Note: the PDK is modified. The flow below ran on ASAP7 with modified .lib files, in which the cells' delays, pin capacitances and power were randomly rescaled. The results are therefore not those of the original ASAP7. The other PDK files (.lef, .gds, wire RC) are unchanged.

## src/rtl/spi_bus_arbiter_if.sv

```systemverilog
// Request/grant bundle between the SPI bus arbiter and its sensor front-ends.
// master = arbiter side, slave = requester side.
interface spi_bus_arbiter_if #(
    parameter int N_REQ = 2
);
    localparam int W = (N_REQ > 1) ? $clog2(N_REQ) : 1;

    logic [N_REQ-1:0] req;
    logic [N_REQ-1:0] done;
    logic [N_REQ-1:0] gnt;
    logic [W-1:0]     owner;
    logic             busy;
    logic             timeout_evt;

    modport master (
        input  req,
        input  done,
        output gnt,
        output owner,
        output busy,
        output timeout_evt
    );

    modport slave (
        output req,
        output done,
        input  gnt,
        input  owner,
        input  busy,
        input  timeout_evt
    );
endinterface

```

## src/rtl/spi_bus_arbiter.sv

```systemverilog
// Round-robin owner arbiter for the shared SPI bus with a guard gap between owners.
// Define SPI_ARB_TIMEOUT_EN to force release of an owner after TIMEOUT_CYC cycles.
module spi_bus_arbiter #(
    parameter int N_REQ       = 2,
    parameter int GUARD_CYC   = 2,
    parameter int TIMEOUT_CYC = 4096
) (
    input  logic               Clock,
    input  logic               Reset,
    spi_bus_arbiter_if.master  bus
);
    localparam int W = (N_REQ > 1) ? $clog2(N_REQ) : 1;

    if (N_REQ < 1 || N_REQ > 8) begin : g_bad_n_req
        $error("spi_bus_arbiter: N_REQ out of range 1..8");
    end
    if (GUARD_CYC < 1 || GUARD_CYC > 255) begin : g_bad_guard
        $error("spi_bus_arbiter: GUARD_CYC out of range 1..255");
    end
    if (TIMEOUT_CYC < 2 || TIMEOUT_CYC > 65535) begin : g_bad_tmo
        $error("spi_bus_arbiter: TIMEOUT_CYC out of range 2..65535");
    end

    typedef enum logic [1:0] {
        IDLE,
        GRANT,
        GUARD
    } state_t;

    state_t           state;
    logic [W-1:0]     ptr;
    logic [W-1:0]     owner_q;
    logic [W-1:0]     pick;
    logic [W-1:0]     ptr_nxt;
    logic [N_REQ-1:0] gnt_q;
    logic [N_REQ-1:0] pick_oh;
    logic [7:0]       guard_cnt;
    logic             pick_vld;
    logic             own_req;
    logic             own_done;
    logic             tmo_hit;
    logic             busy_q;
    logic             tmo_q;
    logic             release_now;

    // First requester at or after ptr, wrapping; smallest distance wins.
    always_comb begin
        pick_vld = 1'b0;
        pick     = '0;
        for (int i = N_REQ - 1; i >= 0; i--) begin
            for (int j = 0; j < N_REQ; j++) begin
                if (bus.req[j] && (j == (int'(ptr) + i) % N_REQ)) begin
                    pick_vld = 1'b1;
                    pick     = W'(j);
                end
            end
        end
    end

    always_comb begin
        pick_oh = '0;
        for (int j = 0; j < N_REQ; j++) begin
            pick_oh[j] = (pick == W'(j));
        end
    end

    always_comb begin
        own_req  = 1'b0;
        own_done = 1'b0;
        for (int j = 0; j < N_REQ; j++) begin
            if (owner_q == W'(j)) begin
                own_req  = bus.req[j];
                own_done = bus.done[j];
            end
        end
    end

    assign ptr_nxt = (int'(owner_q) + 1 >= N_REQ) ? '0 : owner_q + 1'b1;

`ifdef SPI_ARB_TIMEOUT_EN
    logic [15:0] hold_cnt;

    always_ff @(posedge Clock or negedge Reset) begin
        if (!Reset) begin
            hold_cnt <= '0;
        end else if (state == GRANT) begin
            hold_cnt <= hold_cnt + 16'd1;
        end else begin
            hold_cnt <= '0;
        end
    end

    // hold_cnt is k-1 during the k-th GRANT cycle
    assign tmo_hit = (state == GRANT) &&
                     (hold_cnt == 16'(TIMEOUT_CYC - 1));
`else
    assign tmo_hit = 1'b0;
`endif

    assign release_now = own_done || !own_req || tmo_hit;

    always_ff @(posedge Clock or negedge Reset) begin
        if (!Reset) begin
            state     <= IDLE;
            gnt_q     <= '0;
            owner_q   <= '0;
            busy_q    <= 1'b0;
            tmo_q     <= 1'b0;
            ptr       <= '0;
            guard_cnt <= '0;
        end else begin
            tmo_q <= 1'b0;
            unique case (state)
                IDLE: begin
                    if (pick_vld) begin
                        state   <= GRANT;
                        gnt_q   <= pick_oh;
                        owner_q <= pick;
                        busy_q  <= 1'b1;
                    end
                end
                GRANT: begin
                    if (release_now) begin
                        state     <= GUARD;
                        gnt_q     <= '0;
                        ptr       <= ptr_nxt;
                        guard_cnt <= '0;
                        // a real release on the deadline cycle is not a timeout
                        tmo_q     <= tmo_hit && own_req && !own_done;
                    end
                end
                GUARD: begin
                    if (guard_cnt == 8'(GUARD_CYC - 1)) begin
                        state  <= IDLE;
                        busy_q <= 1'b0;
                    end else begin
                        guard_cnt <= guard_cnt + 8'd1;
                    end
                end
                default: begin
                    state <= IDLE;
                end
            endcase
        end
    end

    assign bus.gnt         = gnt_q;
    assign bus.owner       = owner_q;
    assign bus.busy        = busy_q;
    assign bus.timeout_evt = tmo_q;

endmodule

```

## src/flat_wrapper.sv

```systemverilog
// flat-port wrapper written by rule: the top's interface ports become plain ports
module spi_bus_arbiter_flat 
#(
    parameter int N_REQ       = 2,
    parameter int GUARD_CYC   = 2,
    parameter int TIMEOUT_CYC = 4096
)
  (Clock, Reset, bus_req, bus_done, bus_gnt, bus_owner, bus_busy, bus_timeout_evt);
  spi_bus_arbiter_if #(.N_REQ(N_REQ)) bus_i ();
  input  logic Clock;
  input  logic Reset;
  input wire logic [$bits(bus_i.req)-1:0] bus_req;
  input wire logic [$bits(bus_i.done)-1:0] bus_done;
  output wire logic [$bits(bus_i.gnt)-1:0] bus_gnt;
  output wire logic [$bits(bus_i.owner)-1:0] bus_owner;
  output wire logic [$bits(bus_i.busy)-1:0] bus_busy;
  output wire logic [$bits(bus_i.timeout_evt)-1:0] bus_timeout_evt;
  assign bus_i.req = bus_req;
  assign bus_i.done = bus_done;
  assign bus_gnt = bus_i.gnt;
  assign bus_owner = bus_i.owner;
  assign bus_busy = bus_i.busy;
  assign bus_timeout_evt = bus_i.timeout_evt;
  spi_bus_arbiter #(.N_REQ(N_REQ), .GUARD_CYC(GUARD_CYC), .TIMEOUT_CYC(TIMEOUT_CYC)) u_core (.Clock(Clock), .Reset(Reset), .bus(bus_i));
endmodule
```

## config.mk

```make
export PLATFORM = asap7
export DESIGN_NAME = spi_bus_arbiter_flat
export DESIGN_NICKNAME = d
export VERILOG_FILES = /design/src/rtl/spi_bus_arbiter_if.sv /design/src/rtl/spi_bus_arbiter.sv /design/src/flat_wrapper.sv
export SDC_FILE = /design/constraint.sdc
export NUM_CORES = 1
export LEC_CHECK = 0
export BC_NLDM_LIB_FILES = /design/modified/asap7sc7p5t_AO_RVT_FF_nldm_211120.lib /design/modified/asap7sc7p5t_INVBUF_RVT_FF_nldm_220122.lib /design/modified/asap7sc7p5t_OA_RVT_FF_nldm_211120.lib /design/modified/asap7sc7p5t_SIMPLE_RVT_FF_nldm_211120.lib /design/modified/asap7sc7p5t_SEQ_RVT_FF_nldm_220123.lib
export BUFFER_PORTS_ARGS = -buffer_cell BUFx3_ASAP7_75t_R
export CORE_MARGIN = 1
export CORE_UTILIZATION = 62
export CORNER = BC
export CTS_CLUSTER_DIAMETER = 5
export DETAILED_ROUTE_END_ITERATION = 16
export PLACE_DENSITY = 0.85
export RECOVER_POWER = 100
export SETUP_SLACK_MARGIN = 50.0
export SLEW_MARGIN = 20
export SYNTH_ARGS = -nofsm -noshare
export SYNTH_HDL_FRONTEND = slang
export SYNTH_SLANG_ARGS = --single-unit
```

## constraint.sdc

```tcl
# times in ps, capacitances in fF
create_clock -name Clock -period 610 [get_ports Clock]
set_input_delay 30.5 -clock Clock [delete_from_list [all_inputs] [get_ports Clock]]
set_output_delay 30.5 -clock Clock [all_outputs]
set_load 2 [all_outputs]
```

## asap7_excerpts/config.mk

```make
# Excerpt of asap7/config.mk
# The design's config.mk overrides what is set with ?=.
export DONT_USE_CELLS          = *x1p*_ASAP7* *xp*_ASAP7*
export DONT_USE_CELLS          += SDF* ICG*
export PLACE_DENSITY ?= 0.60
export MIN_ROUTING_LAYER       ?= M2
export MIN_CLK_ROUTING_LAYER   ?= M4
export MAX_ROUTING_LAYER       ?= M7
```

## asap7_excerpts/tech.lef

```lef
# Excerpt of asap7/lef/asap7_tech_1x_201209.lef
LAYER M2
  TYPE ROUTING ;
  DIRECTION HORIZONTAL ;
  WIDTH 0.018 ;
  PITCH 0.045 0.036 ;
END M2
LAYER M3
  TYPE ROUTING ;
  DIRECTION VERTICAL ;
  PITCH 0.036 ;
  WIDTH 0.018 ;
END M3
LAYER M4
  TYPE ROUTING ;
  DIRECTION HORIZONTAL ;
  PITCH 0.048 ;
  WIDTH 0.024 ;
END M4
LAYER M5
  TYPE ROUTING ;
  DIRECTION VERTICAL ;
  PITCH 0.048 ;
  WIDTH 0.024 ;
END M5
LAYER M6
  TYPE ROUTING ;
  DIRECTION HORIZONTAL ;
  PITCH 0.064 ;
  WIDTH 0.032 ;
END M6
LAYER M7
  TYPE ROUTING ;
  DIRECTION VERTICAL ;
  PITCH 0.064 ;
  WIDTH 0.032 ;
  TYPE ROUTING ;
  DIRECTION VERTICAL ;
END M7
# Excerpt of asap7/lef/asap7sc7p5t_28_R_1x_220121a.lef
SITE asap7sc7p5t
  CLASS CORE ;
  SIZE 0.054 BY 0.270 ;
END asap7sc7p5t
```

## asap7_excerpts/setRC.tcl

```tcl
# Excerpt of asap7/setRC.tcl
# kohm/um and fF/um, for estimates until the routed wires are extracted.
set_layer_rc -layer M2 -resistance 4.62311E-02 -capacitance 1.84542E-01
set_layer_rc -layer M3 -resistance 3.63251E-02 -capacitance 1.53955E-01
set_layer_rc -layer M4 -resistance 2.03083E-02 -capacitance 1.89434E-01
set_layer_rc -layer M5 -resistance 1.93005E-02 -capacitance 1.71593E-01
set_layer_rc -layer M6 -resistance 1.18619E-02 -capacitance 1.76146E-01
set_layer_rc -layer M7 -resistance 1.25311E-02 -capacitance 1.47030E-01
set_wire_rc -signal -resistance 3.23151E-02 -capacitance 1.73323E-01
set_wire_rc -clock -resistance 5.13971E-02 -capacitance 1.44549E-01
```

## asap7_excerpts/modified/cells.lib

```liberty
/* modified .lib (not the original values) */
/* An excerpt, not the whole library; the values are the modified ones that the flow read. It holds,
   for a selection of cell families, the type with the most total area after synthesis of run 1.
   Some cells of the worst setup path after layout of run 1 are included. Some of that path's arcs
   have their delay table, with only the index points near the path's slews and loads. Of an arc's
   conditions, only those that set its delay on the path are kept. The other tables are samples, cut
   to their first index points. All files have the units and conditions of the first. Other cells,
   attributes and tables are omitted. */
/* /design/modified/asap7sc7p5t_AO_RVT_FF_nldm_211120.lib (modified) */
library (asap7sc7p5t_AO_RVT_FF_nldm_211120) {
  delay_model : table_lookup;
  capacitive_load_unit (1,ff);
  leakage_power_unit : "1pW";
  time_unit : "1ps";
  voltage_unit : "1V";
  input_threshold_pct_fall : 50;
  input_threshold_pct_rise : 50;
  nom_voltage : 0.77;
  output_threshold_pct_fall : 50;
  output_threshold_pct_rise : 50;
  slew_lower_threshold_pct_fall : 10;
  slew_lower_threshold_pct_rise : 10;
  slew_upper_threshold_pct_fall : 90;
  slew_upper_threshold_pct_rise : 90;
  lu_table_template (delay_template_7x7_x1) {
    variable_1 : input_net_transition;
    variable_2 : total_output_net_capacitance;
  }
  power_lut_template (power_template_7x7_x1) {
    variable_1 : input_transition_time;
    variable_2 : total_output_net_capacitance;
  }
  cell (AO21x1_ASAP7_75t_R) {
    area : 0.08748;
    leakage_power () {
      value : 55.7703;
    }
    pin (Y) {
      direction : output;
      function : "(A1 * A2) + (B)";
      max_capacitance : 46.08;
      internal_power () {
        related_pin : "B";
        when : "(!A1 * !A2)";
        rise_power (power_template_7x7_x1) {
          index_1 ("5, 10");
          index_2 ("0.72, 1.44, 2.88");
          values ( \
            "0.170651, 0.17868, 0.185642", \
            "0.162457, 0.169063, 0.17627" \
          );
        }
      }
    }
    pin (A1) {
      direction : input;
      capacitance : 0.440206;
    }
    pin (A2) {
      direction : input;
      capacitance : 0.450263;
    }
    pin (B) {
      direction : input;
      capacitance : 0.450469;
    }
  }
  cell (AOI22x1_ASAP7_75t_R) {
    area : 0.1458;
    pin (Y) {
      direction : output;
      function : "(!A1 * !B1) + (!A1 * !B2) + (!A2 * !B1) + (!A2 * !B2)";
      max_capacitance : 46.08;
      timing () {
        related_pin : "B2";
        timing_sense : negative_unate;
        timing_type : combinational;
        when : "(!A1 * A2 * B1)";
        cell_rise (delay_template_7x7_x1) {
          index_1 ("5, 10, 20");
          index_2 ("0.72, 1.44");
          values ( \
            "8.82353, 10.7459", \
            "9.95373, 11.8858", \
            "11.7373, 13.9748" \
          );
        }
      }
    }
    pin (A1) {
      direction : input;
      capacitance : 0.851226;
    }
    pin (A2) {
      direction : input;
      capacitance : 0.947822;
    }
    pin (B1) {
      direction : input;
      capacitance : 0.783265;
    }
    pin (B2) {
      direction : input;
      capacitance : 0.886478;
    }
  }
}
/* /design/modified/asap7sc7p5t_INVBUF_RVT_FF_nldm_220122.lib (modified) */
library (asap7sc7p5t_INVBUF_RVT_FF_nldm_211120) {
  lu_table_template (delay_template_7x7_x1) {
    variable_1 : input_net_transition;
    variable_2 : total_output_net_capacitance;
  }
  cell (BUFx3_ASAP7_75t_R) {
    area : 0.08748;
    leakage_power () {
      value : 73.0604;
    }
    pin (Y) {
      direction : output;
      function : "A";
      max_capacitance : 92.16;
      timing () {
        related_pin : "A";
        timing_sense : positive_unate;
        timing_type : combinational;
        cell_rise (delay_template_7x7_x1) {
          index_1 ("5, 10, 20");
          index_2 ("1.44, 2.88");
          values ( \
            "12.875, 14.7305", \
            "14.5719, 16.4031", \
            "17.5663, 19.4195" \
          );
        }
      }
    }
    pin (A) {
      direction : input;
      capacitance : 0.672708;
    }
  }
  cell (INVx1_ASAP7_75t_R) {
    area : 0.04374;
    leakage_power () {
      value : 25.4406;
    }
    pin (Y) {
      direction : output;
      function : "!A";
      max_capacitance : 46.08;
      timing () {
        related_pin : "A";
        timing_sense : negative_unate;
        timing_type : combinational;
        cell_fall (delay_template_7x7_x1) {
          index_1 ("10, 20, 40");
          index_2 ("1.44, 2.88");
          values ( \
            "8.01608, 11.4834", \
            "10.2618, 14.5025", \
            "13.1469, 18.8812" \
          );
        }
      }
    }
    pin (A) {
      direction : input;
      capacitance : 0.642693;
    }
  }
}
/* /design/modified/asap7sc7p5t_OA_RVT_FF_nldm_211120.lib (modified) */
library (asap7sc7p5t_OA_RVT_FF_nldm_211120) {
  lu_table_template (delay_template_7x7_x1) {
    variable_1 : input_net_transition;
    variable_2 : total_output_net_capacitance;
  }
  power_lut_template (power_template_7x7_x1) {
    variable_1 : input_transition_time;
    variable_2 : total_output_net_capacitance;
  }
  cell (OA211x2_ASAP7_75t_R) {
    area : 0.11664;
    leakage_power () {
      value : 104.376;
    }
    pin (Y) {
      direction : output;
      function : "(A1 * B * C) + (A2 * B * C)";
      max_capacitance : 92.16;
      internal_power () {
        related_pin : "C";
        when : "(!A1 * A2 * B)";
        rise_power (power_template_7x7_x1) {
          index_1 ("5, 10");
          index_2 ("1.44, 2.88");
          values ( \
            "0.212846, 0.218411", \
            "0.210873, 0.216249" \
          );
        }
      }
    }
    pin (A1) {
      direction : input;
      capacitance : 0.589871;
    }
    pin (A2) {
      direction : input;
      capacitance : 0.621757;
    }
    pin (B) {
      direction : input;
      capacitance : 0.476349;
    }
    pin (C) {
      direction : input;
      capacitance : 0.487514;
    }
  }
  cell (OA22x2_ASAP7_75t_R) {
    area : 0.1458;
    pin (Y) {
      direction : output;
      function : "(A1 * B1) + (A1 * B2) + (A2 * B1) + (A2 * B2)";
      max_capacitance : 92.16;
      timing () {
        related_pin : "A2";
        timing_sense : positive_unate;
        timing_type : combinational;
        when : "(!A1 * B1 * !B2)";
        cell_rise (delay_template_7x7_x1) {
          index_1 ("10, 20, 40, 80");
          index_2 ("1.44, 2.88");
          values ( \
            "21.3161, 24.347", \
            "24.6548, 27.7259", \
            "29.649, 32.7875", \
            "36.0799, 39.2841" \
          );
        }
      }
    }
    pin (A1) {
      direction : input;
      capacitance : 0.665787;
    }
    pin (A2) {
      direction : input;
      capacitance : 0.708054;
    }
    pin (B1) {
      direction : input;
      capacitance : 0.613891;
    }
    pin (B2) {
      direction : input;
      capacitance : 0.673845;
    }
  }
}
/* /design/modified/asap7sc7p5t_SIMPLE_RVT_FF_nldm_211120.lib (modified) */
library (asap7sc7p5t_SIMPLE_RVT_FF_nldm_250407) {
  lu_table_template (delay_template_7x7) {
    variable_1 : input_net_transition;
    variable_2 : total_output_net_capacitance;
  }
  cell (AND3x1_ASAP7_75t_R) {
    area : 0.08748;
    cell_leakage_power : 72.865;
    leakage_power () {
      value : 72.865;
    }
    pin (Y) {
      direction : output;
      function : "(A * B * C)";
      max_capacitance : 46.08;
    }
    pin (A) {
      direction : input;
      capacitance : 0.620656;
    }
    pin (B) {
      direction : input;
      capacitance : 0.581825;
    }
    pin (C) {
      direction : input;
      capacitance : 0.613146;
    }
  }
  cell (AND4x1_ASAP7_75t_R) {
    area : 0.10206;
    pin (Y) {
      direction : output;
      function : "(A * B * C * D)";
      max_capacitance : 46.08;
      timing () {
        related_pin : "A";
        timing_sense : positive_unate;
        timing_type : combinational;
        cell_rise (delay_template_7x7) {
          index_1 ("20, 40, 80");
          index_2 ("0.72, 1.44");
          values ( \
            "25.9727, 29.2456", \
            "30.2866, 33.6212", \
            "36.615, 39.8974" \
          );
        }
      }
    }
    pin (A) {
      direction : input;
      capacitance : 0.62471;
    }
    pin (B) {
      direction : input;
      capacitance : 0.583166;
    }
    pin (C) {
      direction : input;
      capacitance : 0.581505;
    }
    pin (D) {
      direction : input;
      capacitance : 0.598553;
    }
  }
  cell (NAND2x1_ASAP7_75t_R) {
    area : 0.08748;
    cell_leakage_power : 40.1625;
    leakage_power () {
      value : 40.1625;
    }
    pin (Y) {
      direction : output;
      function : "(!A) + (!B)";
      max_capacitance : 46.08;
      timing () {
        related_pin : "A";
        timing_sense : negative_unate;
        timing_type : combinational;
        cell_rise (delay_template_7x7) {
          index_1 ("5, 10, 20");
          index_2 ("0.72, 1.44, 2.88");
          values ( \
            "6.51415, 8.19605, 11.4654", \
            "7.89094, 9.58289, 12.8745", \
            "10.3272, 12.3404, 15.7618" \
          );
        }
      }
    }
    pin (A) {
      direction : input;
      capacitance : 1.11135;
    }
    pin (B) {
      direction : input;
      capacitance : 1.11297;
    }
  }
  cell (NOR2x1_ASAP7_75t_R) {
    area : 0.08748;
    cell_leakage_power : 50.9189;
    leakage_power () {
      value : 50.9189;
    }
    pin (Y) {
      direction : output;
      function : "(!A * !B)";
      max_capacitance : 46.08;
      timing () {
        related_pin : "A";
        timing_sense : negative_unate;
        timing_type : combinational;
        cell_rise (delay_template_7x7) {
          index_1 ("5, 10, 20");
          index_2 ("0.72, 1.44, 2.88");
          values ( \
            "7.00172, 8.95111, 12.7639", \
            "8.25938, 10.271, 14.1028", \
            "9.87965, 12.278, 16.5358" \
          );
        }
      }
    }
    pin (A) {
      direction : input;
      capacitance : 0.827974;
    }
    pin (B) {
      direction : input;
      capacitance : 0.839184;
    }
  }
  cell (OR5x1_ASAP7_75t_R) {
    area : 0.11664;
    cell_leakage_power : 39.9312;
    leakage_power () {
      value : 39.9312;
    }
    pin (Y) {
      direction : output;
      function : "(A) + (B) + (C) + (D) + (E)";
      max_capacitance : 46.08;
      timing () {
        related_pin : "A";
        timing_sense : positive_unate;
        timing_type : combinational;
        cell_rise (delay_template_7x7) {
          index_1 ("5, 10, 20");
          index_2 ("0.72, 1.44");
          values ( \
            "9.23385, 10.8836", \
            "10.4039, 12.0535", \
            "12.3394, 14.0067" \
          );
        }
      }
    }
    pin (A) {
      direction : input;
      capacitance : 0.595707;
    }
    pin (B) {
      direction : input;
      capacitance : 0.548602;
    }
    pin (C) {
      direction : input;
      capacitance : 0.546498;
    }
    pin (D) {
      direction : input;
      capacitance : 0.546924;
    }
    pin (E) {
      direction : input;
      capacitance : 0.589731;
    }
  }
  cell (TIEHIx1_ASAP7_75t_R) {
    area : 0.04374;
    cell_leakage_power : 0.553501;
    leakage_power () {
      value : 0.553501;
    }
    pin (H) {
      direction : output;
      function : "1";
    }
  }
}
/* /design/modified/asap7sc7p5t_SEQ_RVT_FF_nldm_220123.lib (modified) */
library (asap7sc7p5t_SEQ_RVT_FF_nldm_220123) {
  lu_table_template (delay_template_7x7) {
    variable_1 : input_net_transition;
    variable_2 : total_output_net_capacitance;
  }
  power_lut_template (passive_power_template_7x1) {
    variable_1 : input_transition_time;
  }
  cell (DFFASRHQNx1_ASAP7_75t_R) {
    area : 0.37908;
    leakage_power () {
      value : 110.589;
    }
    pin (QN) {
      direction : output;
      function : "IQN";
      max_capacitance : 46.08;
      timing () {
        related_pin : "CLK";
        timing_sense : non_unate;
        timing_type : rising_edge;
        cell_rise (delay_template_7x7) {
          index_1 ("20, 40");
          index_2 ("2.88, 5.76, 11.52");
          values ( \
            "62.1656, 74.0707, 94.3581", \
            "66.9974, 78.9017, 99.1808" \
          );
        }
      }
    }
    pin (CLK) {
      direction : input;
      capacitance : 0.523278;
      internal_power () {
        when : "(!D * !RESETN * !SETN * !QN)";
        rise_power (passive_power_template_7x1) {
          index_1 ("5, 10");
          values ( \
            "0.28098, 0.276914" \
          );
        }
      }
    }
    pin (D) {
      direction : input;
      capacitance : 0.648366;
    }
    pin (RESETN) {
      direction : input;
      capacitance : 0.835025;
    }
    pin (SETN) {
      direction : input;
      capacitance : 1.21104;
    }
    ff (IQN,IQNN) {
      clear : "!SETN";
      clocked_on : "CLK";
      next_state : "!D";
      preset : "!RESETN";
    }
  }
}
```

(results with the modified .lib)
* Word-level counts from Yosys, hierarchy flattened *
Cells that the tools add are included.

word-level totals
  bits in writable memories = 0
  memories = 0
  output and inout bits = 5
  ROM bits = 0
  bits in registers = 15
  latch bits = 0
  word-level logic and storage cells = 62
  input bits = 6

cells by class
  reductions and logical operators = 18
  muxes and demuxes = 23
  shifts and indexed selects = 0
  order comparisons = 1
  multipliers = 0
  div/mod/pow operators = 0
  bitwise operators = 2
  equal/unequal tests = 8
  $add $sub $neg = 4

operator list
  operator                                                                              number
  32-bit logical NOT                                                                    2
  32-bit by 3-bit greater-or-equal comparator with 1-bit output, second input constant  1
  8-bit 2-to-1 mux                                                                      2
  8-bit one-hot mux with 2 select lines                                                 1
  1-bit 2-to-1 mux                                                                      12
  3-bit AND reduction                                                                   4
  2-bit 2-to-1 mux                                                                      5
  8-bit by 1-bit adder with 8-bit output, second input constant                         1
  8-bit by 1-bit equality test with 1-bit output, second input constant                 1
  2-bit by 1-bit != test with 1-bit output, second input constant                       3
  2-bit one-hot mux with 3 select lines                                                 1
  2-bit nonzero test                                                                    3
  1-bit logical AND                                                                     4
  2-bit one-hot mux with 2 select lines                                                 1
  2-bit AND reduction                                                                   2
  1-bit adder, second input constant                                                    2
  1-bit by 1-bit adder with 2-bit output, second input constant                         1
  2-bit by 1-bit equality test with 1-bit output, second input constant                 1
  2-bit equality test, first input constant                                             1
  2-bit equality test, second input constant                                            1
  2-bit logical NOT                                                                     1
  2-bit != test, second input constant                                                  1
  1-bit one-hot mux with 2 select lines                                                 1
  1-bit bitwise AND, first input constant                                               1
  other kinds (3)                                                                       3

* Longest topological paths before layout *
Gate-level depths: netlist of run 1.

  depth in word-level cells = 10
  gate-level depth with buffers = 6
  depth with buffers taken out = 5

* Worst setup path before layout of run 1 *
OpenSTA, ideal clock, no wires.

  path type = register -> register
  from = reg u_core.guard_cnt[3]
  to = reg u_core.guard_cnt[2]
  data required time = 592.1 ps
  data arrival time = 190.3 ps
  stages on the path, launching flop included = 7
  path slack = 401.7 ps
  library setup time = 17.9 ps
  path buffers = 2
  period minus slack after synthesis = 208.3 ps
  cell sequence = DFFASRHQNx1 > BUFx6f > AND4x1 > AND5x2 > OA22x2 > AO221x1 > BUFx3

on the way
  longest elaborated chain between the ends = 3

ends and longest elaborated chain
  item                                            RTL line                source
  start: declaration                              spi_bus_arbiter.sv:37   logic [7:0] guard_cnt;
  start signal: assignment                        spi_bus_arbiter.sv:137  guard_cnt <= guard_cnt + 8'd1;
  8-bit by 1-bit equality test with 1-bit output  spi_bus_arbiter.sv:133  if (guard_cnt == 8'(GUARD_CYC - 1)) begin
  2-bit != test (no source line)                  -
  3-bit AND reduction (no source line)            -

No other way between the ends.
A chain may end at the register's enable or synchronous reset.

* Worst setup path in the final report of run 1 *
  from = reg u_core.guard_cnt[3]
  to = reg u_core.guard_cnt[1]

The elaborated chain is that of the path after synthesis.

* Cells and area after synthesis of run 1, for the excerpt's cell types *
instances and area
  cell type                      number  total area (um^2)
  DFFASRHQNx1                    15      5.686
  AO21x1                         8       0.700
  OA211x2                        6       0.700
  INVx1                          15      0.656
  NAND2x1                        7       0.612
  AND3x1                         6       0.525
  BUFx3                          5       0.437
  NOR2x1                         5       0.437
  OR5x1                          3       0.350
  AOI22x1                        1       0.146
  OA22x2                         1       0.146
  AND4x1                         1       0.102
  TIEHIx1                        1       0.044
  types not in the excerpt (18)  30      3.353
  all cells                      104     13.895

* Cell delays on the worst setup path of the routed design of run 1 *
Loads are pin plus wire capacitance. Wire resistance can move a delay away from a plain table lookup.

launch
  path type = register -> register
  clock arrival at the launching flip-flop = 35.2 ps

arc by arc
  cell type    arc      transitions  wire delay to the input (ps)  input transition (ps)  fanout  output load (fF)  cell delay (ps)
  DFFASRHQNx1  CLK->QN  rise->rise   0.0                           21.4                   7       5.68              74.0
  AND4x1       A->Y     rise->rise   0.3                           54.3                   1       0.64              32.2
  AND5x1       E->Y     rise->rise   0.0                           11.8                   4       3.59              43.3
  OA22x2       A2->Y    rise->rise   0.3                           33.7                   5       2.79              30.9
  INVx1        A->Y     rise->fall   0.2                           16.1                   2       1.62              9.8
  AOI22x1      B2->Y    fall->rise   0.1                           12.2                   1       0.75              10.4

at the end point
  data arrival time = 236.7 ps
  data required time = 630.7 ps
  path slack = 394.0 ps

(results with the modified .lib)
==> results of run 1 <==
how the worst max path moves through the flow:
stage / startpoint / end / depth (start not counted)
4_1_cts: u_core.guard_cnt[3] / u_core.guard_cnt[2] / 4
6_report: u_core.guard_cnt[3] / u_core.guard_cnt[1] / 5
3_5_place_dp: u_core.guard_cnt[3] / u_core.guard_cnt[2] / 4
3_3_place_gp: u_core.guard_cnt[3] / u_core.guard_cnt[2] / 4
5_1_grt: u_core.guard_cnt[3] / u_core.guard_cnt[1] / 5
2_1_floorplan: u_core.guard_cnt[3] / u_core.guard_cnt[2] / 6
power breakdown:
| group | switching [mW] | internal, mW |
|---|---|---|
| logic | 0.00252 | 0.00136 |
| clock network | 0.0115 | 0.0119 |
| registers | 0 | 0.0209 |
worst max-delay path, stage by stage (launching register included):
cell and delay [ps]:
DFFASRHQNx1 74, AND4x1 32, AND5x1 43, OA22x2 31
INVx1 10, AOI22x1 10
stage by stage:
| step | cells | area, um2 | power, mW | worst slack, ps |
|---|---|---|---|---|
| 6_report | 157 | 15.5 | 0.0483 | 394 |
| 5_1_grt | 157 | 15.5 | 0.0497 | 389 |
| 4_1_cts | 157 | 15.8 | 0.0484 | 399 |
| 3_5_place_dp | 152 | 15.4 | 0.0253 | 401 |
| 3_3_place_gp | 152 | 15.4 | 0.0252 | 405 |
| 2_1_floorplan | 118 | 14.5 | 0.0236 | 402 |
layer usage:
metal	wire, um	vias to the layer above	GRT usage [%]	share of wire [%]
M7	0	-	0	0
M6	0	0	0	0
M5	8	0	2.09	3.4
M4	38	16	2.24	16
M3	119	100	13.6	51
M2	68	527	16.0	29
M1	-	373	-	-
final cells by class:
type	count	area [um2]
Clock buffer	4	0.292
Fill cell	116	6.07
Inverter	18	0.846
Multi-Input combinational cell	60	6.20
Sequential cell	15	5.69
Tap cell	34	0.991
Tie cell	16	0.700
Timing Repair Buffer	10	0.787
logic make-up after synthesis:
group / after synthesis
AOI/OAI and AO/OA: 27
DFF: 15
and+or+nand+nor: 33
buffers and inverters: 27
other: 2
state kept, by name, indices dropped and copies added, names as in the netlist:
name              flops
u_core.bus.owner      1
u_core.bus.gnt        2
u_core.state          2
u_core.bus.busy       1
u_core.ptr            1
u_core.guard_cnt      8
synthesized netlist by cell type, drive strengths merged (2+ instances only):
library cell	n	share of area [%]
AND2	5	3.1
AND3	6	3.8
AO21	8	5.0
AO221	2	2.1
BUF	9	6.4
DFFASRHQN	15	41
INV	18	6.2
NAND2	7	4.4
NOR2	5	3.1
OA21	3	2.2
OA211	6	5.0
OAI21	3	2.5
OR3	2	1.6
OR4	2	1.5
OR5	3	2.5
repair_timing:
item / in CTS / in global routing
hold buffers: 1 / 0
endpoints found under the hold margin: 15 / 0
setup buffers: 0 / 0
==> summary.txt, run 1 <==
Placed design
  • DP HPWL: 178 um
  • Port Buffers: 9
  • RD Place Congestion: 0.490

STA
  • Period utilisation layout: 35.4%
  • Final Hold Vio Count: 0
  • TNS Setup: 0 ps
  • Slew Limit Fails: 0
  • Final setup vio count: 0
  • Final Critical Period: 216 ps
  • Worst Hold Slack: 8.03 ps
  • Worst rel slew slack: between 70% and 80%
  • Fmax: 4.63 GHz
  • Final Skew: 2.39 ps
  • RSZ-0062 raised after global routing: no
  • Worst-margin pin slew: 81.1 ps

Synth
  • Post-synthesis simple-gate area fraction: between 20% and 30%
  • Sequential fraction of the synthesis area: 40.9%
  • Compound-Gate Fraction of Synth Area: between 20% and 30%
  • Xor and xnor area share after synthesis: 0%
  • Largest family of logic cells by synthesized area: simple AND/OR/NAND/NOR gates
  • Syn avg cell area: 0.134 um2
  • #FFs+latches synth: 15
  • Number of synthesis warnings: 1
  • Cell Area, Synth: 13.9 um2
  • Cells after Synth: roughly 100
  • Post-synth ARST share: 100%
  • Top_reg_cell synth: DFFASRHQNx1
  • Synthesized-area fraction occupied by adder cells: 0%
  • Count of cell types in the netlist: 31

Final layout
  • Fin nets: 130
  • Layout area overhead: 11.5%
  • Share of cells above drive strength 1: 27.6%
  • Layout Utilization: 71.9%
  • ANT cells: 0
  • Most frequent cells in the layout: 16 x INVx1, 15 x DFFASRHQNx1, 15 x TIEHIx1, 10 x BUFx2, 8 x AO21x1
  • Commonest non-fill, non-tap cell in the layout: INVx1

Global route
  • GRT Total Usage: 6.93%
  • Total gr overflow: 0
  • Number of global-route vias before repair: about 900
  • Largest net degree at the start of global routing: 16
  • First-pass GRT wire length: 384 um

Setup path
  • Critical Path Sink Type: flop
  • Reg2reg start: u_core.guard_cnt[3]
  • CP arrival: 237 ps
  • Worst R2R Setup Slack: 394 ps
  • CP max FO: 7
  • R2R cell count: 5
  • Setup Crit Path Kind: flop to flop
  • CP Launch Type: flop
  • Worst path required time: 631 ps
  • Worst R2R End: u_core.guard_cnt[1]

CTS
  • Clock Tree Buf Depth: 2
  • Worst skew pair latency: 35 ps
  • Clk slew on worst S/H paths: 21 ps
  • Root Buffer: BUFx2
  • CTS Buf Count: 3
  • H-tree depth: 1
  • CTS Sinks: 15
  • CTS tree: built
  • Post-CTS resize count: 0

Power
  • Leakage power: 6.70 nW
  • Max VDD drop: 1.54 mV
  • Power per cell area: between 3000 and 4000 nW/um2

Floorplanning
  • Die height: 6.73 um
  • IO Pins: 11
  • Starting density of the core: 64.4%
  • Die ar.: approximately 45 um2
  • Core footprint: 21.6 um2
  • Core Rows: 17
  • Die width: 6.73 um

Drt
  • Routed WL: roughly 240 um
  • Drt pass-1 iters: 2
  • Residual DRC count: 0
  • Routed vias/inst: 6.47
  • Drt wl/cell: 1.50 um
  • Initial drt markers: 50
  • Final ANT Viol Nets: 0
  • Total vias in the final route: 1016

Status
  • Status: completed

Worst hold path
  • Hold crit path type: primary input to async pin

Flow run
  • Max_cap viols: 0
No activity file was read; power rests on OpenSTA's default activity.
==> run 2: changes to the inputs <==
- ABC_AREA: unset -> 1
- CORE_UTILIZATION: 62 -> 52
- PLACE_DENSITY: 0.85 -> 0.76
- clock period: 610 -> 188 ps (I/O delays scaled with it)
(results with the modified .lib)
==> summary.txt, run 2 <==
Final layout
  • Fin nets: 169
  • Finished Cell Area: a little under 20 um2
  • Fill count: 152
  • Most frequent cells in the layout: 25 x NAND2x1, 18 x BUFx2, 15 x DFFASRHQNx1, 15 x TIEHIx1, 13 x BUFx3
  • Reg area: 5.69 um2
  • Max reg flops: 8
  • Area of the multi-input gates: 8.05 um2
  • Layout area overhead: 33.4%
  • Layout Utilization: 73.0%
  • ANT cells: 0
  • Most flops, register: u_core.guard_cnt
  • Share of cells above drive strength 1: 37.0%
  • Commonest non-fill, non-tap cell in the layout: NAND2x1
  • Final non-filler cell total: 200

Floorplanning
  • Starting density of the core: between 50% and 60%
  • Die width: 7.32 um
  • IO Pins: 11
  • Die ar.: ~54 um2
  • Die height: 7.32 um
  • Core Rows: 19
  • Core footprint: about 27 um2

Power
  • Leakage power: 6.84 nW
  • Reg power frac: 22.6%
  • Sw Share: 42.4%
  • P_sw: 0.310 mW
  • Max VDD drop: 17.6 mV
  • Total power: 0.731 mW
  • Combinational share of power: around 67%
  • Power per cell area: 37300 nW/um2
  • Internal power: 0.421 mW
  • Clock Power Share: 10.7%

Global route
  • Number of global-route vias before repair: 1031
  • First-pass GRT wire length: 426 um
  • Largest net degree at the start of global routing: 16
  • GRT Total Usage: 6.46%
  • Total gr overflow: 0

CTS
  • H-tree depth: 1
  • Root Buffer: BUFx2
  • Clock Tree Buf Depth: 2
  • CTS tree: built
  • CTS Sinks: 15
  • CTS Buf Count: 3
  • Clk slew on worst S/H paths: 22 ps
  • Worst skew pair latency: around 35 ps

Flow run
  • Max_cap viols: 0

Synth
  • Cell Area, Synth: 14.7 um2
  • Post-synth ARST share: 100%
  • Count leader, synth: NAND2x1
  • Yosys top cell area share: 38.7%
  • Cells after Synth: 114
  • Sequential fraction of the synthesis area: 38.7%
  • Top_reg_cell synth: DFFASRHQNx1
  • Count of cell types in the netlist: 23
  • Number of synthesis warnings: 1
  • #FFs+latches synth: 15
  • Most common library cells after synthesis: 27 x NAND2x1, 15 x DFFASRHQNx1, 13 x INVx1, 13 x NOR2x1, 7 x AOI21x1
  • Largest area contributor in the netlist: DFFASRHQNx1
  • Ranking of synthesized cells by area: DFFASRHQNx1 39%, NAND2x1 16%, NOR2x1 7.7%
  • Syn avg cell area: 0.129 um2

Setup path
  • CP max FO: 6
  • CP max stage cell: DFFASRHQNx1
  • CP Launch Type: flop
  • CP max stage delay: about 50 ps
  • CP arrival: 196 ps
  • Worst path bufs/invs: 2
  • Worst Setup SP: u_core.bus.owner
  • Setup Crit Path Kind: flop to flop
  • Reg2reg start: u_core.bus.owner
  • Crit-path cells: BUFx2 > BUFx6f > OR3x1 > NAND3x1 > NAND2x1 > OAI21x1
  • Critical Path Sink Type: flop
  • Cell family with most CP delay: buffers and inverters
  • Worst path required time: about 210 ps

Drt
  • Initial drt markers: 2
  • Total vias in the final route: roughly 1000
  • Routed vias/inst: 5.23
  • M2 Wirelength: ~90 um
  • Final ANT Viol Nets: 0
  • Residual DRC count: 0
  • Drt wl/cell: 1.27 um
  • M3 wire len: approximately 130 um
  • Drt pass-1 iters: 2
  • WL M4: 20 um
  • Routed WL: 254 um

Placed design
  • Placed Cells: around 180
  • Dpl ws: 10.3 ps
  • Placed Area: 17.4 um2
  • Port Buffers: 9
  • RD Place Congestion: between 0.4 and 0.5
  • DP HPWL: 182 um

Worst hold path
  • Hold Startpoint: bus_done[1]
  • Hold crit path type: primary input to flop

STA
  • TNS Setup: 0 ps
  • Fmax: 5.72 GHz
  • Final Skew: 2.17 ps
  • Worst rel slew slack: between 80% and 90%
  • Final Hold Vio Count: 0
  • RSZ-0062 raised after global routing: yes
  • Fin worst setup slack: between 10 and 15 ps
  • Worst-margin pin slew: 54.2 ps
  • Worst Hold Slack: ~9.6 ps
  • Final setup vio count: 0
  • Period utilisation layout: 93.0%
  • Final Critical Period: around 170 ps
  • Slew Limit Fails: 0

Status
  • Status: completed
==> run 2: cell types whose count changed in the layout (fill, tap and decap cells not counted), sizes merged, moves of 3 or more <==
cell and change:
OA21 -3, NAND2 +24, OR2 +6, NOR2 +8
OR5 -3, AND3 -6, OR3 +4, AO21 -5
AOI21 +7, AND2 -4, BUF +22, OA211 -6
==> run 2: cell type report <==
| type | count | share of cell area [%] |
|---|---|---|
| multi-input combinational | 78 | 41.0 |
| sequential | 15 | 29.0 |
| timing repair buffer | 32 | 14.7 |
| tap | 38 | 5.65 |
| inverter | 17 | 4.54 |
| tie | 16 | 3.57 |
| clock buffer | 4 | 1.49 |
==> run 2: path summary, 6_finish.rpt <==
path                                       endpoint  slack [ps]  cells after the start
worst max-delay path              u_core.bus.gnt[0]          13                      6
worst min-delay path                u_core.state[0]          10                      5
worst max register to register    u_core.bus.gnt[0]          13                      6
worst min register to register    u_core.bus.gnt[1]          49                      1
max in group asynchronous       u_core.guard_cnt[0]         163                      4
min in group asynchronous       u_core.guard_cnt[3]          12                      4
==> run 2: logic make-up (layout without fill, tap and decap cells) <==
family          Yosys count  after routing  share of synthesized area (%)
simple gates             62             62                           40.7
xor+xnor                  1              1                           1.09
buf+inv                  20             53                           8.33
compound gates           14             15                           10.6
other cells               2             16                          0.595
flops                    15             15                           38.7
==> run 2: power by group through the flow <==
stage	logic (mW)	clock network [mW]	registers [mW]
6_report	0.487	0.0783	0.165
5_1_grt	0.505	0.0815	0.168
4_1_cts	0.477	0.0787	0.167
3_5_place_dp	0.389	0	0.171
3_3_place_gp	0.387	0	0.170
2_1_floorplan	0.319	0	0.176
==> run 2: what timing repair did <==
item,CTS,global route
setup endpoints to repair,14,16
pin swaps,20,11
endpoints found under the hold margin,18,0
cloned,1,0
hold buffers,7,0
setup buffers,8,3
resized for setup,6,5
==> run 2: per-layer routing <==
layer	part of all wire, %	track usage [%]	up-vias
M7	0	0	-
M6	0	0	0
M5	3.1	1.99	0
M4	7.9	1.79	11
M3	53	14.2	56
M2	35	13.3	553
M1	-	-	426
==> run 2: worst reg2reg max path, stage delays in order, from the launching register on <==
cell and delay (ps):
DFFASRHQNx1 50, BUFx2 31, BUFx6f 23, OR3x1 17, NAND3x1 17, NAND2x1 12
OAI21x1 12
==> run 3: changes to the inputs <==
--- a/constraint.sdc
+++ b/constraint.sdc
@@ -4,2 +4,2 @@
 set_output_delay 9.4 -clock Clock [all_outputs]
-set_load 2 [all_outputs]
+set_load 5 [all_outputs]
(results with the modified .lib)
==> summary.txt, run 3 (synthesized netlist as in run 2, its figures left out) <==
Final layout
  • Fin nets: approximately 170
  • Commonest non-fill, non-tap cell in the layout: NAND2x1
  • Most flops, register: u_core.guard_cnt
  • Layout area overhead: 33.4%
  • Max reg flops: 8
  • ANT cells: 0
  • Fill count: 152
  • Most frequent cells in the layout: 25 x NAND2x1, 18 x BUFx2, 15 x DFFASRHQNx1, 15 x TIEHIx1, 13 x BUFx3
  • Area of the multi-input gates: roughly 8.0 um2
  • Reg area: 5.69 um2
  • Share of cells above drive strength 1: 37.0%

CTS
  • CTS Buf Count: 3
  • CTS tree: built
  • Worst skew pair latency: 35 ps
  • CTS Sinks: 15
  • Clock Tree Buf Depth: 2
  • H-tree depth: 1
  • Root Buffer: BUFx2
  • Clk slew on worst S/H paths: 22 ps

Floorplanning
  • Die width: 7.32 um
  • Starting density of the core: 54.7%
  • Die ar.: 53.5 um2
  • Core footprint: 26.9 um2
  • IO Pins: 11
  • Die height: around 7.3 um
  • Core Rows: 19

Placed design
  • DP HPWL: about 180 um
  • Port Buffers: 9
  • RD Place Congestion: between 0.4 and 0.5
  • Dpl ws: slightly above 10 ps

Drt
  • Residual DRC count: 0
  • Initial drt markers: 2
  • Routed vias/inst: approximately 5.2
  • Drt wl/cell: 1.26 um
  • Drt pass-1 iters: 3
  • Total vias in the final route: 1048
  • Final ANT Viol Nets: 0
  • Routed WL: 251 um

Global route
  • Total gr overflow: 0
  • First-pass GRT wire length: 426 um
  • Most Used Layer, Global Route: M3
  • GR Util M3: 14.2%
  • Largest net degree at the start of global routing: 16
  • GR M2 Demand/Resource: 13.3%
  • GRT Total Usage: 6.46%
  • Number of global-route vias before repair: 1031
  • M4 GRT Util: under 10%

STA
  • Final Hold Vio Count: 0
  • RSZ-0062 raised after global routing: yes
  • TNS Setup: 0 ps
  • Worst-margin pin slew: around 53 ps
  • Worst rel slew slack: ~83%
  • Fmax: 5.72 GHz
  • Final Critical Period: 175 ps
  • Fin worst setup slack: 13.3 ps
  • Period utilisation layout: 92.9%
  • Final setup vio count: 0
  • Slew Limit Fails: 0
  • Final Skew: 2.48 ps

Setup path
  • CP Launch Type: flop
  • CP max stage cell: DFFASRHQNx1
  • Worst path required time: 209 ps
  • Cell family with most CP delay: buffers and inverters
  • Setup Crit Path Kind: flop to flop
  • Critical Path Sink Type: flop
  • CP arrival: 196 ps
  • Crit-path cells: BUFx2 > BUFx6f > OR3x1 > NAND3x1 > NAND2x1 > OAI21x1
  • Worst path bufs/invs: 2
  • CP max FO: 6
  • CP max stage delay: ~50 ps

Worst hold path
  • Hold crit path type: primary input to flop

Status
  • Status: completed

Power
  • Leakage power: 6.84 nW
  • Power per cell area: between 30000 and 40000 nW/um2
  • Total power: 0.749 mW
  • Max VDD drop: 18.0 mV

Flow run
  • Max_cap viols: 0
==> run 3: metrics by stage <==
| step | util, % | hold WS (ps) | instances | area [um2] |
|---|---|---|---|---|
| after global routing | 73.0 | 9.60 | 200 | 19.6 |
| after floorplan | - | -11.4 | 128 | 15.4 |
| final | 73.0 | 9.50 | 200 | 19.6 |
| after global placement | 64.8 | 10.2 | 177 | 17.4 |
| after detailed placement | 64.8 | 10.1 | 177 | 17.4 |
| after CTS | 72.1 | 6.81 | 197 | 19.4 |
==> run 3: final timing paths <==
kind,from,end,slack [ps],depth (start not counted)
max in group asynchronous,Reset,u_core.state[0],163,4
worst max register to register,u_core.bus.owner,u_core.bus.gnt[0],13,6
worst min-delay path,bus_done[1],u_core.state[0],9,5
min in group asynchronous,Reset,u_core.guard_cnt[2],10,4
worst max-delay path,u_core.bus.owner,u_core.bus.gnt[0],13,6
worst min register to register,u_core.bus.gnt[1],u_core.bus.gnt[1],49,1
==> run 3: routing by layer <==
layer	up-vias	routed length (um)
M4	12	19
M6	0	0
M7	-	0
M5	0	9
M3	62	131
M1	426	-
M2	548	90
==> run 3: final cells by class <==
| class | count | area share (%) |
|---|---|---|
| clock buffer | 4 | 1.49 |
| inverter | 17 | 4.54 |
| multi-input combinational | 78 | 41.0 |
| sequential | 15 | 29.0 |
| tap | 38 | 5.65 |
| tie | 16 | 3.57 |
| timing repair buffer | 32 | 14.7 |
==> run 3: timing repair <==
| action | 4_1_cts | 5_1_grt |
|---|---|---|
| hold buffers | 7 | 0 |
| gates resized for setup | 6 | 5 |
| setup buffers | 8 | 3 |
| setup endpoints to repair | 14 | 16 |
| cloned | 1 | 0 |
| pin swaps | 20 | 11 |
| hold endpoints to repair | 18 | 0 |
==> run 3: tightest hold or removal path: cells and delay by family <==
| kind | cells | cell delay, ps |
|---|---|---|
| buffers and inverters | 2 | 24 |
| AND/OR/NAND/NOR | 2 | 15 |
| AO/OA/AOI/OAI | 1 | 13 |
==> run 3: power breakdown <==
| group | leakage [nW] | switching (mW) | total, mW | internal (mW) |
|---|---|---|---|---|
| logic | 5.81 | 0.256 | 0.505 | 0.249 |
| registers | 0.940 | 0.0319 | 0.165 | 0.133 |
| clock network | 0.0974 | 0.0395 | 0.0784 | 0.0389 |
| total | 6.84 | 0.327 | 0.749 | 0.421 |
